<file path="src/rtl/program_loader.sv">
// program_loader
//   Boot-time loader for CPU memory port B. Accepts a byte stream over a valid/ready
//   handshake, assembles big-endian 16-bit words, writes them to sequential port-B
//   addresses, verifies an XOR checksum over the data bytes, then releases the CPU.
//
//   Frame: LEN_HI, LEN_LO (N), N x {DATA_HI, DATA_LO}, CHK (XOR of the 2N data bytes).
//
// Ports
//   clk          system clock
//   reset        asynchronous, active-high reset
//   start        1-cycle pulse; begins a load when idle, done or in error
//   byteIn       stream byte
//   byteValid    byteIn is valid
//   byteReady    loader accepts byteIn this cycle
//   memData      port-B write data (valid only while writeEnable=1)
//   addr         port-B write address (valid only while writeEnable=1)
//   writeEnable  1-cycle port-B write strobe
//   cpuHold      1 = hold CPU in reset
//   wordCount    words written so far in the current load
//   done         load completed with matching checksum
//   error        length above MAX_WORDS, or checksum mismatch
module program_loader #(
   parameter int unsigned WIDTH      = 16,
   parameter int unsigned ADDR_WIDTH = 16,
   parameter int unsigned START_ADDR = 0,
   parameter int unsigned MAX_WORDS  = 1024
) (
   input  logic                  clk,
   input  logic                  reset,
   input  logic                  start,
   input  logic [7:0]            byteIn,
   input  logic                  byteValid,
   output logic                  byteReady,
   output logic [WIDTH-1:0]      memData,
   output logic [ADDR_WIDTH-1:0] addr,
   output logic                  writeEnable,
   output logic                  cpuHold,
   output logic [15:0]           wordCount,
   output logic                  done,
   output logic                  error
);

   typedef enum logic [3:0] {
      StIdle,
      StLenHi,
      StLenLo,
      StDataHi,
      StDataLo,
      StWrite,
      StCheck,
      StDone,
      StErr
   } state_t;

   state_t          state;
   logic [7:0]      len_hi;
   logic [15:0]     word_len;
   logic [7:0]      data_hi;
   logic [7:0]      checksum;

   logic                  take;
   logic [15:0]           len_next;
   logic [15:0]           count_inc;
   logic [ADDR_WIDTH-1:0] next_addr;

   always_comb begin
      take      = byteValid & byteReady;
      len_next  = {len_hi, byteIn};
      count_inc = wordCount + 16'd1;
      // Address arithmetic wraps silently at 2^ADDR_WIDTH.
      next_addr = ADDR_WIDTH'(START_ADDR) + ADDR_WIDTH'(wordCount);
   end

   always_ff @(posedge clk or posedge reset) begin
      if (reset) begin
         state       <= StIdle;
         byteReady   <= 1'b0;
         writeEnable <= 1'b0;
         memData     <= '0;
         addr        <= '0;
         wordCount   <= '0;
         done        <= 1'b0;
         error       <= 1'b0;
         cpuHold     <= 1'b1;
         len_hi      <= '0;
         word_len    <= '0;
         data_hi     <= '0;
         checksum    <= '0;
      end else begin
         writeEnable <= 1'b0;
         unique case (state)
            // Start is only honoured from the three resting states.
            StIdle, StDone, StErr: begin
               if (start) begin
                  state     <= StLenHi;
                  byteReady <= 1'b1;
                  wordCount <= '0;
                  checksum  <= '0;
                  done      <= 1'b0;
                  error     <= 1'b0;
                  cpuHold   <= 1'b1;
               end
            end
            StLenHi: begin
               if (take) begin
                  len_hi <= byteIn;
                  state  <= StLenLo;
               end
            end
            StLenLo: begin
               if (take) begin
                  word_len <= len_next;
                  if (32'(len_next) > MAX_WORDS) begin
                     state     <= StErr;
                     byteReady <= 1'b0;
                     error     <= 1'b1;
                  end else if (len_next == 16'd0) begin
                     state <= StCheck;
                  end else begin
                     state <= StDataHi;
                  end
               end
            end
            StDataHi: begin
               if (take) begin
                  data_hi  <= byteIn;
                  checksum <= checksum ^ byteIn;
                  state    <= StDataLo;
               end
            end
            StDataLo: begin
               if (take) begin
                  // Strobe is registered here so it appears the cycle after the handshake.
                  memData     <= WIDTH'({data_hi, byteIn});
                  addr        <= next_addr;
                  writeEnable <= 1'b1;
                  checksum    <= checksum ^ byteIn;
                  byteReady   <= 1'b0;
                  state       <= StWrite;
               end
            end
            StWrite: begin
               wordCount <= count_inc;
               byteReady <= 1'b1;
               state     <= (count_inc == word_len) ? StCheck : StDataHi;
            end
            StCheck: begin
               if (take) begin
                  byteReady <= 1'b0;
                  if (byteIn == checksum) begin
                     state   <= StDone;
                     done    <= 1'b1;
                     cpuHold <= 1'b0;
                  end else begin
                     state <= StErr;
                     error <= 1'b1;
                  end
               end
            end
            default: begin
               state     <= StIdle;
               byteReady <= 1'b0;
               cpuHold   <= 1'b1;
            end
         endcase
      end
   end

endmodule
</file>
<file path="config.mk">
export PLATFORM = ihp-sg13g2
export DESIGN_NAME = program_loader
export DESIGN_NICKNAME = d
export VERILOG_FILES = /design/src/rtl/program_loader.sv
export SDC_FILE = /design/constraint.sdc
export NUM_CORES = 1
export LEC_CHECK = 0
export BUFFER_PORTS_ARGS = -buffer_cell sg13g2_buf_2
export CAP_MARGIN = 15
export CORE_UTILIZATION = 35
export DETAILED_ROUTE_END_ITERATION = 8
export SYNTH_ARGS = -nofsm -noshare
export SYNTH_HDL_FRONTEND = slang
export SYNTH_SLANG_ARGS = --single-unit
</file>
<file path="constraint.sdc">
create_clock -name clk -period 2.2 [get_ports clk]
set_input_delay 0.11 -clock clk [delete_from_list [all_inputs] [get_ports clk]]
set_output_delay 0.11 -clock clk [all_outputs]
set_load 0.01 [all_outputs]
</file>
==> results.cfg, run 1 <==
[sta]
tns_ns = 0
setup_viol = 0
fmax_mhz = 590
slew_headroom_pct = 81.7
period_needed_ns = 1.69
worst_pin_slew_ns = 0.458
drv_slew = 0
finClkSkew_ns = 0.00532
period_share_pct = 77.0
finalHoldViolCount = 0
rsz0062_at_grt = no
drv_fanout = 1
worst_slack_ns = 0.506

[die]
die_width_um = 197
start_util_pct = 35.9
ios = 65
core-area_sq_um = 25700
rows = 42
die_height_um = 197
dieArea_sq_um = 38900
n_tap_cell = 0

[logic_synthesis]
ys_seq_area_share_pct = 51.5
synth_top_area_share_pct = 51.5
synth.avg_cell_area_sq_um = 18.1
netlist_instances = 509
ys_warn_count = 1
synth_seq_cells = 97
yosys.area.top_type = dfrbpq_1
synth_top_cells_by_area = dfrbpq_1 (52%), mux2_1 (12%), o21ai_1 (6.4%)
synth_area_sq_um = 9220
synth_nets = 521
synth_cell_types = 32

[critical_path]
critical_path.cell_chain = buf_1 -> nand4_1 -> nor4_2 -> xnor2_1 -> a22oi_1 -> a21o_1 -> or4_1 -> o21ai_1
crit_path_top_delay_cell = nor4_2
worstPathArrival_ns = 1.86
start_kind = flip-flop
end_kind = flip-flop
critPathMaxStageDelay_ns = 0.29
critPathKind = flip-flop to flip-flop
path_depth = 8
path_buf_inv = 1
critical_path_required_ns = 2.37
reg2reg_depth = 8
crit_fanout = 5
path_delay_family = simple AND/OR/NAND/NOR gates

[min_path]
hold_class = input port to flip-flop
hold_depth = 3

[power_and_ir_drop]
intPower_w = 0.00499
power_w = 0.00645
switching_share_pct = 22.6
cellPowerDensity_nw_per_um2 = 613
seqPwrFrac_pct = 54.0
leakage_nw = 1010
power.switching_w = 0.00146
combPwrFrac_pct = 20.3
clkPwrFrac_pct = 25.7
peakVddDrop_uv = 5570

[route]
drt_iter0_markers = 212
wire_per_inst_um = 27.8
num_vias = 3822
dr.pass1.iters = 4
routed_wl_um = 17000
drc = 0
antenna_left = 0
vias_per_cell = 6.26

[global_route]
overflow = 0
grt_pass1_wl_um = 27100
grt_pass1_vias = 4030
antenna_found_initial = 0
grtUsageTotal_pct = 6.09
grt_max_degree = 17

[clock_tree]
cts_setup_buffers = 0
path_clk_slew_ns = 0.03
hold_buffers = 0
cts_buffer_depth = 2
cts.sinks = 97
cts_resized = 0
numCtsBuffers = 17
clk_latency_ns = 0.30
cts_tree = done
cts_max_level = 4
ctsRootBufferMaster = buf_8

[status]
status = finished with violations
violations = fanout limit

[layout]
drive_gt1_share_pct = 14.4
area_growth_pct = 14.0
final_nets = 610
seqCellArea_sq_um = 4750
multiInputGateArea_sq_um = 3870
fill_cells = 1549
diodes = 0

[placed_design]
gp_congestion = 0.492
hpwl_um = 13200
port_buffers = 64
dp_slack_ns = 0.535

[flow_run]
max_cap_violations = 0
-- tightest hold or removal path, stage by stage --
cell and delay (ns):
buf_2 0.11, nand2b_1 0.06, o21ai_1 0.06
-- cells in the final DEF, fill, tap and decap left out --
cell       n
dfrbpq_1  97
buf_2     66
o21ai_1   65
mux2_1    61
buf_1     49
nor2_1    43
nand2_1   33
inv_1     32
nand2b_1  19
nor3_1    16
buf_16    16
a21oi_1   14
xnor2_1   13
nand3_1   13
xor2_1    12
a22oi_1    9
nor4_1     8
nor2b_1    8
and2_1     7
a21o_1     7
nand4_1    6
nor4_2     2
and4_1     2
or3_1      2
or4_1      2
and3_1     2
or2_1      2
mux2_2     1
or4_2      1
nand3b_1   1
buf_8      1
buf_4      1
-- synthesized netlist by cell type --
library cell / number
a21o_1: 7
a21oi_1: 14
a22oi_1: 9
and2_1: 7
and3_1: 2
and4_1: 2
buf_1: 32
buf_16: 1
buf_2: 2
buf_4: 5
buf_8: 6
dfrbpq_1: 97
inv_1: 17
mux2_1: 61
mux2_2: 1
nand2_1: 33
nand2b_1: 19
nand3_1: 13
nand3b_1: 1
nand4_1: 6
nor2_1: 43
nor2b_1: 8
nor3_1: 16
nor4_1: 8
nor4_2: 2
o21ai_1: 65
or2_1: 2
or3_1: 2
or4_1: 2
or4_2: 1
xnor2_1: 13
xor2_1: 12
-- per-layer routing --
metal | routed length, um | vias to the layer above | GRT usage, %
Metal3 | 7680 | 67 | 9.85
Metal5 | 8 | - | 0
Metal4 | 234 | 2 | 0
Metal2 | 9070 | 1739 | 15.0
Metal1 | - | 2014 | -
-- cell families after synthesis --
group | after synthesis | share of synthesized area, %
xor gates and xnor gates | 25 | 3.93
and+or+nand+nor | 167 | 16.0
DFF | 97 | 51.5
buffers and inverters | 63 | 6.53
muxes | 62 | 12.2
AOI/OAI and AO/OA | 95 | 9.79
-- per-stage QoR --
| stage | hold slack, ns | utilization [%] | instance area, sq um | cells |
|---|---|---|---|---|
| after floorplan | 0.277 | - | 9220 | 509 |
| after global placement | 0.273 | 37.7 | 9680 | 579 |
| after detailed placement | 0.277 | 37.7 | 9680 | 579 |
| after CTS | 0.0545 | 40.9 | 10500 | 611 |
| after global routing | 0.0611 | 40.9 | 10500 | 611 |
| final | 0.0771 | 40.9 | 10500 | 611 |
-- area by class of cell --
type / count / area share [%]
Sequential cell: 97 / 45.2
Multi-Input combinational cell: 349 / 36.8
Timing Repair Buffer: 116 / 9.22
Clock buffer: 17 / 7.13
Inverter: 17 / 0.880
Clock inverter: 15 / 0.777
-- state kept, by name (all words and copies together) (netlist names) --
signal       cells
state            4
writeEnable      1
memData         16
len_hi           8
byteReady        1
wordCount       16
checksum         8
addr            16
done             1
error            1
cpuHold          1
word_len        16
data_hi          8
-- power groups by stage --
stage	registers, W	clock network [W]	logic, W
floorplan	0.00346	0	0.000942
global placement	0.00349	0	0.00129
detailed placement	0.00351	0	0.00132
CTS	0.00349	0.00169	0.00132
global route	0.00355	0.00175	0.00146
finish	0.00348	0.00166	0.00131
-- path summary, 6_finish.rpt --
kind / startpoint / to / slack (ns)
min: byteIn[1] / checksum[1]$_DFFE_PP0P_ / 0.08
max in group asynchronous: reset / memData[13]$_DFFE_PP0P_ / 1.38
max reg2reg: wordCount[8]$_DFFE_PP0P_ / state[2]$_DFFE_PP0P_ / 0.51
max: wordCount[8]$_DFFE_PP0P_ / state[2]$_DFFE_PP0P_ / 0.51
min in group asynchronous: reset / addr[5]$_DFFE_PP0P_ / 0.13
min reg2reg: addr[3]$_DFFE_PP0P_ / addr[3]$_DFFE_PP0P_ / 0.29
No activity file was read; power rests on OpenSTA's default activity.
==> run 2, diff against run 1 <==
- ABC_AREA: unset -> 1
- clock period: 2.2 -> 1.74 ns (I/O delays scaled with it)
==> results.cfg, run 2 <==
[status]
status = finished with violations
violations = fanout limit

[sta]
tns_ns = 0
period_share_pct = 95.0
drv_fanout = 1
slew_headroom_pct = 87.3
finalHoldViolCount = 0
worst_pin_slew_ns = 0.320
setup_viol = 0
rsz0062_at_grt = yes
period_needed_ns = 1.65
fmax_mhz = 605
drv_slew = 0
finClkSkew_ns = 0.00832

[route]
drt_iter0_markers = 130
antenna_left = 0
wire_per_inst_um = 24.3
drc = 0
routed_wl_um = 15800
dr.pass1.iters = 4
num_vias = 3725
vias_per_cell = 5.71

[die]
dieArea_sq_um = 35700
die_width_um = 189
ios = 65
die_height_um = 189
rows = 40
n_tap_cell = 0
start_util_pct = 35.8
core-area_sq_um = 23200

[clock_tree]
cts_buffer_depth = 2
cts_tree = done
ctsRootBufferMaster = buf_8
hold_buffers = 0
clk_latency_ns = 0.30
cts.sinks = 97
cts_max_level = 4
numCtsBuffers = 17
path_clk_slew_ns = 0.03

[global_route]
grtUsageTotal_pct = 6.22
grt_max_degree = 17
antenna_found_initial = 0
overflow = 0
grt_pass1_vias = 3952
grt_pass1_wl_um = 25600

[layout]
drive_gt1_share_pct = 18.9
mostFrequentLayoutCell = nand2_1
diodes = 0
area_growth_pct = 21.9
final_cell_mix = nand2_1 (93), dfrbpq_1 (91), inv_1 (76), buf_2 (68), buf_1 (58)
final_nets = 651
fill_cells = 1406

[power_and_ir_drop]
power_w = 0.00886
leakage_nw = 877
cellPowerDensity_nw_per_um2 = 875
peakVddDrop_uv = 7800

[critical_path]
worstPathArrival_ns = 1.83
endpoint = state[0]$_DFFE_PP0P_
reg2reg_from = wordCount[0]$_DFFE_PP0P_
crit_fanout = 4
reg2reg_slack_ns = 0.09
critPathKind = flip-flop to flip-flop
critical_path_required_ns = 1.91
end_kind = flip-flop
reg2reg_depth = 14
r2r-end = state[0]$_DFFE_PP0P_
start_kind = flip-flop
cp-startpoint = wordCount[0]$_DFFE_PP0P_

[logic_synthesis]
ys_seq_area_share_pct = 57.2
synth_top_area_share_pct = 57.2
synth_cell_types = 23
synthFlopType = dfrbpq_1
synth_seq_cells = 97
ys_warn_count = 1
netlist_instances = 509
synthTopCellsByCount = dfrbpq_1 (97), nand2_1 (97), inv_1 (65)
synth_nets = 521
synth.avg_cell_area_sq_um = 16.3
yosys.area.top_type = dfrbpq_1
synth_top_cells_by_area = dfrbpq_1 (57%), nand2_1 (8.5%), o21ai_1 (6.2%)
synth_area_sq_um = 8310

[min_path]
hold_class = input port to flip-flop

[flow_run]
max_cap_violations = 0

[placed_design]
port_buffers = 64
gp_congestion = 0.492
hpwl_um = 12400
==> run 2: changes by cell type after synthesis, moves of 8 or more <==
cell	change
nand2b_1	-18
inv_1	+48
nand2_1	+64
nor3_1	-8
mux2_1	-49
a22oi_1	-9
a21oi_1	+20
o21ai_1	-8
nand2_2	+9
buf_1	-16
==> run 2: layout make-up <==
class / instances / area (sq um) / area share, %
clock buffers: 17 / 749 / 7.40
clock inverters: 15 / 81.6 / 0.806
inverters: 66 / 372 / 3.67
multi-input cells: 328 / 3060 / 30.2
flip-flops and latches: 97 / 4760 / 47.0
repair buffers: 129 / 1100 / 10.9
==> run 2: cell families (layout without fill, tap and decap cells) <==
group           count (synthesis)  count (layout)  synth area share, %
mux                            12              12                 2.62
flops                          97              97                 57.2
simple gates                  204             204                 20.2
xor+xnor                       21              21                 3.67
compound gates                 91              91                 9.94
buf+inv                        84             227                 6.40
==> run 2: worst min-delay path by stage <==
stage	startpoint	end	slack [ns]	depth (start not counted)
5_1_grt	byteIn[5]	memData[5]$_DFFE_PP0P_	0.05	3
6_report	byteIn[4]	checksum[4]$_DFFE_PP0P_	0.06	4
4_1_cts	byteIn[5]	checksum[5]$_DFFE_PP0P_	0.05	4
3_3_place_gp	data_hi[3]$_DFFE_PP0P_	data_hi[3]$_DFFE_PP0P_	0.28	2
2_1_floorplan	byteIn[0]	memData[0]$_DFFE_PP0P_	0.23	2
3_5_place_dp	len_hi[3]$_DFFE_PP0P_	len_hi[3]$_DFFE_PP0P_	0.28	2
==> run 2: critical path: stages (launching register included) <==
cell,delay (ns)
dfrbpq_2,0.21
nand3_1,0.13
nor3_2,0.11
nand4_1,0.13
buf_1,0.11
nor3_2,0.09
buf_2,0.11
xnor2_1,0.10
xnor2_1,0.11
nor2_1,0.07
nand3_1,0.09
nor2b_2,0.07
nand3_1,0.10
nand2_1,0.05
a21oi_1,0.05
==> run 2: per-layer routing <==
metal	global-route usage [%]	share of wire [%]	vias up	routed length, um
Metal2	15.1	52	1660	8240
Metal3	10.2	46	63	7280
Metal5	0	0	-	0
Metal1	-	-	2002	-
Metal4	0	1.9	0	304
==> run 2: power breakdown <==
part	total [W]	switching, W	internal, W
sequential	0.00462	0.000363	0.00426
combinational	0.00216	0.00125	0.000912
clock	0.00208	0.000679	0.00140
total	0.00886	0.00229	0.00657
==> run 2: stage by stage <==
step                hold slack (ns)  util, %  std cells  area [sq um]  worst slack [ns]
finish                       0.0634     43.6        652         10100            0.0867
detailed placement            0.283     39.4        612          9160           -0.0765
global route                 0.0459     43.6        652         10100            -0.141
floorplan                     0.230        -        509          8310            0.0919
CTS                          0.0467     43.1        644         10000           0.00413
global placement              0.282     39.4        612          9160           -0.0481
==> run 2: what timing repair did <==
action                     in CTS  in global routing
pin swaps                       1                  7
setup endpoints to repair       8                 26
setup buffers                   0                  8
resized for setup               1                 22
==> run 3, diff against run 2 <==
- REMOVE_ABC_BUFFERS: unset -> 1
==> results.cfg, run 3 (same netlist as run 2, synthesis figures left out) <==
[clock_tree]
cts_buffer_depth = 2
clk_latency_ns = 0.30
numCtsBuffers = 17
cts_tree = done
cts.sinks = 97
hold_buffers = 0
ctsRootBufferMaster = buf_8
path_clk_slew_ns = 0.03
cts_max_level = 4

[power_and_ir_drop]
leakage_nw = 873
peakVddDrop_uv = 12400
power.switching_w = 0.00234
intPower_w = 0.00664
combPwrFrac_pct = 25.3
clkPwrFrac_pct = 23.3
power_w = 0.00898
seqPwrFrac_pct = 51.4
switching_share_pct = 26.0
cellPowerDensity_nw_per_um2 = 874

[flow_run]
max_cap_violations = 0

[layout]
mostFrequentLayoutCell = dfrbpq_1
drive_gt1_share_pct = 21.5
seqCellArea_sq_um = 4770
finalInstanceArea_sq_um = 10300
final_nets = 660
diodes = 0
final_cell_mix = dfrbpq_1 (89), nand2_1 (86), inv_1 (76), buf_2 (70), buf_1 (63)
area_growth_pct = 23.7
fill_cells = 1385
multiInputGateArea_sq_um = 3100

[critical_path]
end_kind = flip-flop
reg2reg_slack_ns = 0.02
endpoint = state[2]$_DFFE_PP0P_
reg2reg_from = wordCount[2]$_DFFE_PP0P_
r2r-end = state[2]$_DFFE_PP0P_
start_kind = flip-flop
worstPathArrival_ns = 1.89
reg2reg_depth = 13
crit_fanout = 3
cp-startpoint = wordCount[2]$_DFFE_PP0P_
critical_path_required_ns = 1.91
critPathKind = flip-flop to flip-flop

[route]
routed_wl_um = 16000
drc = 0
drt_iter0_markers = 125
num_vias = 3774
wire_per_inst_um = 24.3
dr.pass1.iters = 4
antenna_left = 0
vias_per_cell = 5.71

[sta]
worst_pin_slew_ns = 0.298
drv_slew = 0
setup_viol = 0
period_needed_ns = 1.72
slew_headroom_pct = 88.1
finalHoldViolCount = 0
period_share_pct = 98.8
rsz0062_at_grt = yes
hold-worst-slack_ns = 0.0604
tns_ns = 0
drv_fanout = 1
finClkSkew_ns = 0.00399
fmax_mhz = 582

[placed_design]
hpwl_um = 12300
placed_cell_area_sq_um = 9190
port_buffers = 64
gp_congestion = 0.498

[die]
ios = 65
die_width_um = 189
dieArea_sq_um = 35700
n_tap_cell = 0
rows = 40
die_height_um = 189
start_util_pct = 35.8
core-area_sq_um = 23200

[global_route]
grt_pass1_vias = 3976
grt_pass1_wl_um = 25300
antenna_found_initial = 0
grt_max_degree = 17
grtUsageTotal_pct = 6.18
overflow = 0

[status]
violations = fanout limit
status = finished with violations

[min_path]
hold_class = input port to flip-flop
-- run 3: cell count changes in the layout (fill, tap and decap cells not counted), moves of 2 or more --
| cell | change |
|---|---|
| buf_1 | +5 |
| buf_2 | +2 |
| buf_8 | +2 |
| dfrbpq_1 | -2 |
| dfrbpq_2 | +2 |
| nand2_1 | -7 |
| nand2_2 | +7 |
| nor2_1 | -5 |
| nor2_2 | +5 |
-- run 3: stage by stage --
step	util, %	instances	worst slack, ns
after floorplan	-	491	-0.393
after detailed placement	39.6	616	-0.0176
after CTS	43.2	648	0.00257
after global placement	39.6	616	0.0186
final	44.2	661	0.0209
after global routing	44.2	661	-0.152
-- run 3: worst min path at each step --
stage | from | to | slack, ns | cells after the start
floorplan | byteIn[0] | memData[0]$_DFFE_PP0P_ | 0.23 | 2
global placement | data_hi[2]$_DFFE_PP0P_ | data_hi[2]$_DFFE_PP0P_ | 0.28 | 2
detailed placement | len_hi[3]$_DFFE_PP0P_ | len_hi[3]$_DFFE_PP0P_ | 0.29 | 2
CTS | byteIn[7] | checksum[7]$_DFFE_PP0P_ | 0.05 | 3
global route | byteIn[2] | checksum[2]$_DFFE_PP0P_ | 0.07 | 4
finish | byteIn[7] | checksum[7]$_DFFE_PP0P_ | 0.06 | 3
-- run 3: worst max-delay path, stage by stage (launching register included) --
cell,delay [ns]
dfrbpq_2,0.21
inv_2,0.05
nor3_2,0.11
nand4_1,0.16
nor3_2,0.15
buf_1,0.11
xnor2_1,0.13
xor2_1,0.16
nand2_2,0.07
nor2_2,0.04
nand3_1,0.10
nor2b_2,0.08
nand4_1,0.13
a21oi_1,0.09
-- run 3: cell type report --
class                           instances  area share (%)
Clock buffer                           17            7.29
Clock inverter                         15           0.795
Inverter                               66            3.62
Multi-Input combinational cell        328            30.2
Sequential cell                        97            46.4
Timing Repair Buffer                  138            11.7
-- run 3: routing by layer --
layer   track usage (%)  wire, um  up-vias  share of wire, %
Metal1                -         -     2014                 -
Metal2             14.8      8300     1708                52
Metal3             10.3      7470       52                47
Metal4                0       264        0               1.6
Metal5                0         0        -                 0
-- run 3: power by group through the flow --
stage          sequential (W)  clock [W]  combinational (W)
2_1_floorplan         0.00463          0            0.00120
3_3_place_gp          0.00460          0            0.00209
3_5_place_dp          0.00463          0            0.00213
4_1_cts               0.00460    0.00212            0.00216
5_1_grt               0.00470    0.00221            0.00257
6_report              0.00462    0.00209            0.00227
-- run 3: timing repair --
item | 4_1_cts | 5_1_grt
resized for setup | 2 | 40
setup buffers | 0 | 13
gates cloned | 0 | 0
endpoints found under the setup margin | 12 | 30
pin swaps | 1 | 16
